===== src/rtl/count_ctrl_pkg.sv =====
// Shared types and defaults for the front-panel count control stage.
package count_ctrl_pkg;

    typedef enum logic {
        STOP = 1'b0,
        RUN  = 1'b1
    } ctrl_state_t;

    localparam int DB_CYCLES_DEF = 4;
    localparam int CW_DEF        = 8;

endpackage


===== src/rtl/btn_debounce.sv =====
// One push-button path: two-flop synchroniser, counter-based debounce and a
// one-cycle press pulse on each accepted rising level.
module btn_debounce
    import count_ctrl_pkg::*;
#(
    parameter int DB_CYCLES = DB_CYCLES_DEF,
    parameter int CW        = CW_DEF
) (
    input  logic clk,
    input  logic nReset,
    input  logic btn,
    output logic level,
    output logic press
);

    logic          sync_p0;
    logic          sync_p1;
    logic [CW-1:0] cnt;
    logic          level_d;

    always_ff @(posedge clk or negedge nReset) begin
        if (!nReset) begin
            sync_p0 <= 1'b0;
            sync_p1 <= 1'b0;
            cnt     <= '0;
            level   <= 1'b0;
            level_d <= 1'b0;
        end else begin
            // stage p0 -> p1: metastability filter on the raw button
            sync_p0 <= btn;
            sync_p1 <= sync_p0;
            // stage p1 -> level: only a run of DB_CYCLES disagreeing samples flips level
            if (sync_p1 == level) begin
                cnt <= '0;
            end else if (cnt == CW'(DB_CYCLES - 1)) begin
                level <= sync_p1;
                cnt   <= '0;
            end else begin
                cnt <= cnt + CW'(1);
            end
            level_d <= level;
        end
    end

    assign press = level & ~level_d;

endmodule


===== src/rtl/count_ctrl.sv =====
// Run/stop FSM, single-step pulse and count-by-2 toggle driving the
// up-counter's enable and cntby2 inputs from three debounced buttons.
module count_ctrl
    import count_ctrl_pkg::*;
#(
    parameter int DB_CYCLES = DB_CYCLES_DEF,
    parameter int CW        = CW_DEF
) (
    input  logic clk,
    input  logic nReset,
    input  logic btn_run,
    input  logic btn_mode,
    input  logic btn_step,
    output logic enable,
    output logic cntby2,
    output logic running
);

    logic        run_press;
    logic        mode_press;
    logic        step_press;
    logic [2:0]  level_unused;

    ctrl_state_t state;
    ctrl_state_t state_next;
    logic        enable_next;
    logic        cntby2_next;

    btn_debounce #(.DB_CYCLES(DB_CYCLES), .CW(CW)) u_db_run (
        .clk    (clk),
        .nReset (nReset),
        .btn    (btn_run),
        .level  (level_unused[0]),
        .press  (run_press)
    );

    btn_debounce #(.DB_CYCLES(DB_CYCLES), .CW(CW)) u_db_mode (
        .clk    (clk),
        .nReset (nReset),
        .btn    (btn_mode),
        .level  (level_unused[1]),
        .press  (mode_press)
    );

    btn_debounce #(.DB_CYCLES(DB_CYCLES), .CW(CW)) u_db_step (
        .clk    (clk),
        .nReset (nReset),
        .btn    (btn_step),
        .level  (level_unused[2]),
        .press  (step_press)
    );

    // A run press in STOP takes priority over a simultaneous step press.
    always_comb begin
        state_next  = state;
        enable_next = 1'b0;
        cntby2_next = cntby2 ^ mode_press;
        case (state)
            STOP: begin
                if (run_press) begin
                    state_next = RUN;
                end else if (step_press) begin
                    enable_next = 1'b1;
                end
            end
            RUN: begin
                if (run_press) begin
                    state_next = STOP;
                end
            end
        endcase
        if (state_next == RUN) begin
            enable_next = 1'b1;
        end
    end

    always_ff @(posedge clk or negedge nReset) begin
        if (!nReset) begin
            state   <= STOP;
            enable  <= 1'b0;
            cntby2  <= 1'b0;
            running <= 1'b0;
        end else begin
            state   <= state_next;
            enable  <= enable_next;
            cntby2  <= cntby2_next;
            running <= (state_next == RUN);
        end
    end

endmodule


===== config.mk =====
export PLATFORM = ihp-sg13g2
export DESIGN_NAME = count_ctrl
export DESIGN_NICKNAME = d
export VERILOG_FILES = /design/src/rtl/count_ctrl_pkg.sv /design/src/rtl/btn_debounce.sv /design/src/rtl/count_ctrl.sv
export SDC_FILE = /design/constraint.sdc
export NUM_CORES = 1
export LEC_CHECK = 0
export BUFFER_PORTS_ARGS = -buffer_cell sg13g2_buf_2
export CORE_MARGIN = 30
export CORE_UTILIZATION = 55
export CTS_BUF_LIST = sg13g2_buf_8
export DETAILED_ROUTE_END_ITERATION = 7
export HOLD_SLACK_MARGIN = 0.12
export PLACE_DENSITY_LB_ADDON = 0.2
export SYNTH_ARGS = -nofsm -noshare
export SYNTH_HDL_FRONTEND = slang
export SYNTH_SLANG_ARGS = --single-unit

===== constraint.sdc =====
create_clock -name clk -period 1.5 [get_ports clk]
set_input_delay 0.225 -clock clk [delete_from_list [all_inputs] [get_ports clk]]
set_output_delay 0.225 -clock clk [all_outputs]
set_load 0.05 [all_outputs]

## Yosys cells after proc, flatten, opt, wreduce, memory -nomap -nowiden

Cells that the tools add are included.

| cells by class | value |
|---|---|
| add/subtract/negate cells | 3 |
| equality and inequality tests | 6 |
| multiplexer cells | 13 |
| bitwise gates (word level) | 11 |
| reductions and logical operators | 3 |

Operators with widths:

| kind | number |
|---|---|
| 8-bit two-way mux | 6 |
| 8-bit by 1-bit adder with 8-bit output (second input constant) | 3 |
| 8-bit by 2-bit equality test with 1-bit output (second input constant) | 3 |
| 1-bit NOT | 7 |
| 1-bit two-way mux | 6 |
| 2-bit AND reduction | 3 |
| 1-bit bitwise AND | 3 |
| 1-bit equality test | 3 |
| 1-bit one-hot mux with 2 select lines | 1 |
| 1-bit XOR | 1 |

| storage, ports and cells | value |
|---|---|
| register bits after elaboration | 39 |
| input bits | 5 |
| output and inout bits | 3 |
| logic and storage cells | 54 |

## Logic depth before layout (Yosys ltp)

| logic depth | value |
|---|---|
| word-level depth | 6 |
| gate-level depth with buffers | 4 |
| depth with buffers taken out | 3 |

## Hierarchy

A second synthesis with hierarchy kept.

| unflattened totals | value |
|---|---|
| cell total of the unflattened synthesis | 157 |
| area total of the unflattened synthesis | 3167.9 um^2 |

Modules (own cells, without submodules):

| module | times used | cells each | area each (um^2) | sequential area each (um^2) |
|---|---|---|---|---|
| btn_debounce | 3 | 50 | 988.8 | 587.9 |
| count_ctrl | 1 | 7 | 201.4 | 147.0 |

## Worst setup path after synthesis

Ideal clock, no wire load.

| timing | value |
|---|---|
| kind | reg2reg |
| start | register u_db_mode.cnt[4] |
| end | register u_db_mode.level |
| setup time | 122 ps |
| data arrival time | 684 ps |
| required time | 1378 ps |
| path slack | 694 ps |
| cell stages (with the launch flop) | 4 |
| path buffers | 0 |
| period minus slack after synthesis | 806 ps |
| cell sequence | dfrbpq_1 > or4_1 > nor3_2 > mux2_1 |

| on the way | value |
|---|---|
| longest elaborated chain between the ends | 2 |

Ends and longest elaborated chain:

| item | line | text |
|---|---|---|
| start, declared | btn_debounce.sv:18 | `logic [CW-1:0] cnt;` |
| start signal, assigned | btn_debounce.sv:39 | `cnt <= cnt + CW'(1);` |
| 8-bit by 2-bit equality test with 1-bit output | btn_debounce.sv:35 | `end else if (cnt == CW'(DB_CYCLES - 1)) begin` |
| 2-bit AND reduction (no line) | - |  |
| end signal, assigned | btn_debounce.sv:36 | `level <= sync_p1;` |
| end, declared | btn_debounce.sv:12 | `output logic level,` |

Every way passes these cells.
A chain may end at the register's enable or synchronous reset.

## Worst setup path after layout

| timing | value |
|---|---|
| start | register u_db_run.cnt[4] |
| end | register u_db_run.level |

| on the way | value |
|---|---|
| longest elaborated chain between the ends | 2 |

Ends and longest elaborated chain:

| item | line |
|---|---|
| start, declared | btn_debounce.sv:18 |
| start signal, assigned | btn_debounce.sv:39 |
| 8-bit by 2-bit equality test with 1-bit output | btn_debounce.sv:35 |
| 2-bit AND reduction (no line) | - |
| end signal, assigned | btn_debounce.sv:36 |
| end, declared | btn_debounce.sv:12 |

Every way passes these cells.

==> run_results.csv <==
group,metric,value,unit
status,outcome,"completed",
floorplan,dieHeight,136,um
grt,antenna_found_initial,0,
sta,min_period_over_period,57.6,%
placement,portBuffers,7,
sta,finalHoldViolCount,0,
setup_path,worstPathArrival,0.91,ns
setup_path,timing.rr.end,"u_db_run.level$_DFFE_PN0P_",
drt,ant_nets,0,
clock_network,numCtsBuffers,9,
pwr,switching_share,21.0,%
final_layout,nNetsFinal,181,
setup_path,rrSetupSlack,0.64,ns
drt,first_pass_iters,4,
grt,grtUsageTotal,3.44,%
drt,dr_wl_metal3,1870,um
drt,vias,1178,
final_layout,reg.largest.list,"u_db_mode.cnt: 8 flops, u_db_run.cnt: 8 flops, u_db_step.cnt: 8 flops",
grt,grt_max_degree,9,
clock_network,tritoncts,"done",
setup_path,worstReg2RegStart,"u_db_run.cnt[4]$_DFF_PN0_",
sta,slew-limit-headroom,90.8,%
logic_synthesis,yosysWarnings,1,
clock_network,cts_buffer_depth,2,
worst_hold_path,hold_path.startpoint,"btn_mode",
floorplan,io_pins,8,
final_layout,syn2layout_area_growth,9.20,%
drt,drt_iter0_markers,76,
worst_hold_path,hold_class,"input pin to register",
clock_network,holdBufCountCts,0,
logic_synthesis,synth_seq_area_share,60.5,%
pwr,peakVddDrop,7500,uV
clock_network,clock-sinks,39,
final_layout,drive_gt1_share,10.9,%
logic_synthesis,synth_area,3160,sq um
pwr,p_leak,143,nW
setup_path,crit_fanout,6,
pwr,clockPowerShare,24.0,%
drt,wirelength_metal2,2230,um
clock_network,postCtsSetupRepairBufs,0,
grt,overflow,0,
pwr,p_per_area,847,nW/um^2
logic_synthesis,synth_nets,161,
sta,fin_tns_setup,0,ns
setup_path,startpoint_type,"register",
final_layout,n_antenna_cell,0,
pwr,p_seq_share,62.3,%
logic_synthesis,synth_cell_types,22,
sta,min_period,0.865,ns
drt,metal4_length,123,um
pwr,switchingPower,0.614,mW
setup_path,end_kind,"register",
logic_synthesis,ys_ff_latch,39,
floorplan,core,5410,sq um
sta,setup_viol,0,
clock_network,clkTransAtPathRegs,0.03,ns
sta,skew,0.00239,ns
clock_network,root_buffer,"buf_8",
sta,fin_ws,0.635,ns
floorplan,dieWidth,136,um
placement,pre_cts_ws,0.648,ns
worst_hold_path,hold_path_depth,1,
sta,worst-slew-pin-transition,0.231,ns
grt,grt_pass1_wl,6940,um
placement,dpl.hpwl,3070,um
worst_hold_path,holdPathEnd,"u_db_mode.sync_p0$_DFF_PN0_",
grt,grt_pass1_vias,1200,
floorplan,start_util,58.3,%
clock_network,htreeDepth,3,
drt,totalWireLength,4220,um
setup_path,cp-startpoint,"u_db_run.cnt[4]$_DFF_PN0_",
sta,rsz0062_at_grt,"no",
logic_synthesis,syn_avg_cell_area,20.2,sq um
sta,drv_slew,0,
sta,fanout_violations,0,
setup_path,critPathSlowestCell,"or4_1",
sta,timing.fmax,1.16,GHz
drt,drcViolationCount,0,
setup_path,crit_chain,"or4_1 -> nor3_2 -> mux2_1",
run,maxCapViolations,0,
floorplan,num_rows,19,
pwr,combPwrFrac,13.8,%
floorplan,dieArea,18400,sq um
setup_path,reg2reg_depth,3,
setup_path,crit_type,"register to register",
drt,detail_route.vias_per_cell,6.73,
setup_path,required,1.55,ns
setup_path,slowest_delay,0.25,ns
clock_network,cts-resized-gates,0,
placement,gp_congestion,0.477,
floorplan,taps,0,
logic_synthesis,synth_cells,156,
pwr,power.internal,2.31,mW
drt,wire_per_inst,24.1,um
clock_network,clkLatencyLatePin,0.17,ns
-- synth_stat cells, drive strengths merged --
library cell  instances  area [sq um]
nand2b               19           172
o21ai                 2          18.1
a21o                  2          25.4
or4                   2          29.0
xor2                  6          87.1
nand3b                3          38.1
nand3                 5          45.4
nand2                 4          29.0
a221oi                9           131
a21oi                 1          9.07
and2                  6          54.4
and4                  3          43.5
and3                  3          38.1
nor2                 16           116
nor4                  1          21.8
nor3                  2          32.7
inv                   9          49.0
xnor2                 8           116
buf                   3          27.2
nand4                10           109
dfrbpq               39          1910
mux2                  3          54.4
-- metal layers --
layer	GRT usage (%)	vias up	share of wire, %
Metal3	5.52	30	44
Metal2	8.56	532	53
Metal4	0.0252	0	2.9
Metal1	-	616	-
Metal5	0	-	0
-- worst max path at each step --
stage	endpoint	slack, ns	cells past startpoint
2_1_floorplan	u_db_mode.level$_DFFE_PN0P_	0.69	3
3_3_place_gp	u_db_mode.level$_DFFE_PN0P_	0.67	3
3_5_place_dp	u_db_step.cnt[5]$_DFF_PN0_	0.65	3
4_1_cts	u_db_step.cnt[5]$_DFF_PN0_	0.63	3
5_1_grt	u_db_mode.cnt[2]$_DFF_PN0_	0.57	3
6_report	u_db_run.level$_DFFE_PN0P_	0.64	3
-- cell usage in the layout (no fill, tap or decap) --
cell      count
or4_1         2
mux2_1        3
buf_1         5
xor2_1        6
nand2_1       4
a221oi_1      9
nor2_1       16
dfrbpq_1     39
nand4_1      10
buf_8         9
nand2b_1     19
and3_1        3
a21oi_1       1
o21ai_1       2
nand3b_1      3
nor3_2        2
inv_1        10
nand3_1       5
and4_1        3
xnor2_1       8
buf_2         7
nor4_2        1
a21o_1        2
and2_1        6
-- cell type report --
| type | instances | area [sq um] |
|---|---|---|
| clock buffers | 9 | 212 |
| multi-input cells | 105 | 1170 |
| repair buffers | 12 | 99.8 |
| clock inverters | 1 | 5.44 |
| fillers | 259 | 1970 |
| inverters | 9 | 49.0 |
| flip-flops and latches | 39 | 1910 |
-- kinds of logic (layout without fill, tap and decap cells) --
group	after synthesis	after routing	share of synthesized area (%)
xor+xnor	14	14	6.44
simple gates	74	74	23.1
buf+inv	12	31	2.41
flops	39	39	60.5
mux	3	3	1.72
compound gates	14	14	5.80
-- through the flow --
stage | cells | cell area [sq um] | total power, mW | hold WS (ns) | utilization [%]
after floorplan | 156 | 3160 | 2.10 | 0.184 | -
after global placement | 165 | 3230 | 2.22 | 0.184 | 59.7
after detailed placement | 165 | 3230 | 2.24 | 0.184 | 59.7
after CTS | 175 | 3450 | 2.94 | 0.138 | 63.7
after global routing | 175 | 3450 | 3.03 | 0.132 | 63.7
final | 175 | 3450 | 2.92 | 0.145 | 63.7
-- power by group through the flow --
stage	sequential (mW)	clock, mW	combinational, mW
floorplan	1.86	0	0.239
global placement	1.82	0	0.395
detailed placement	1.83	0	0.406
CTS	1.82	0.711	0.409
global route	1.84	0.748	0.444
finish	1.82	0.700	0.402
-- critical path: cells and delay by family (launching register included) --
family / cells / cell delay (ns)
DFF: 1 / 0.22
muxes: 1 / 0.17
and+or+nand+nor: 2 / 0.35
Note: power is estimated with default switching activity, not from simulation.
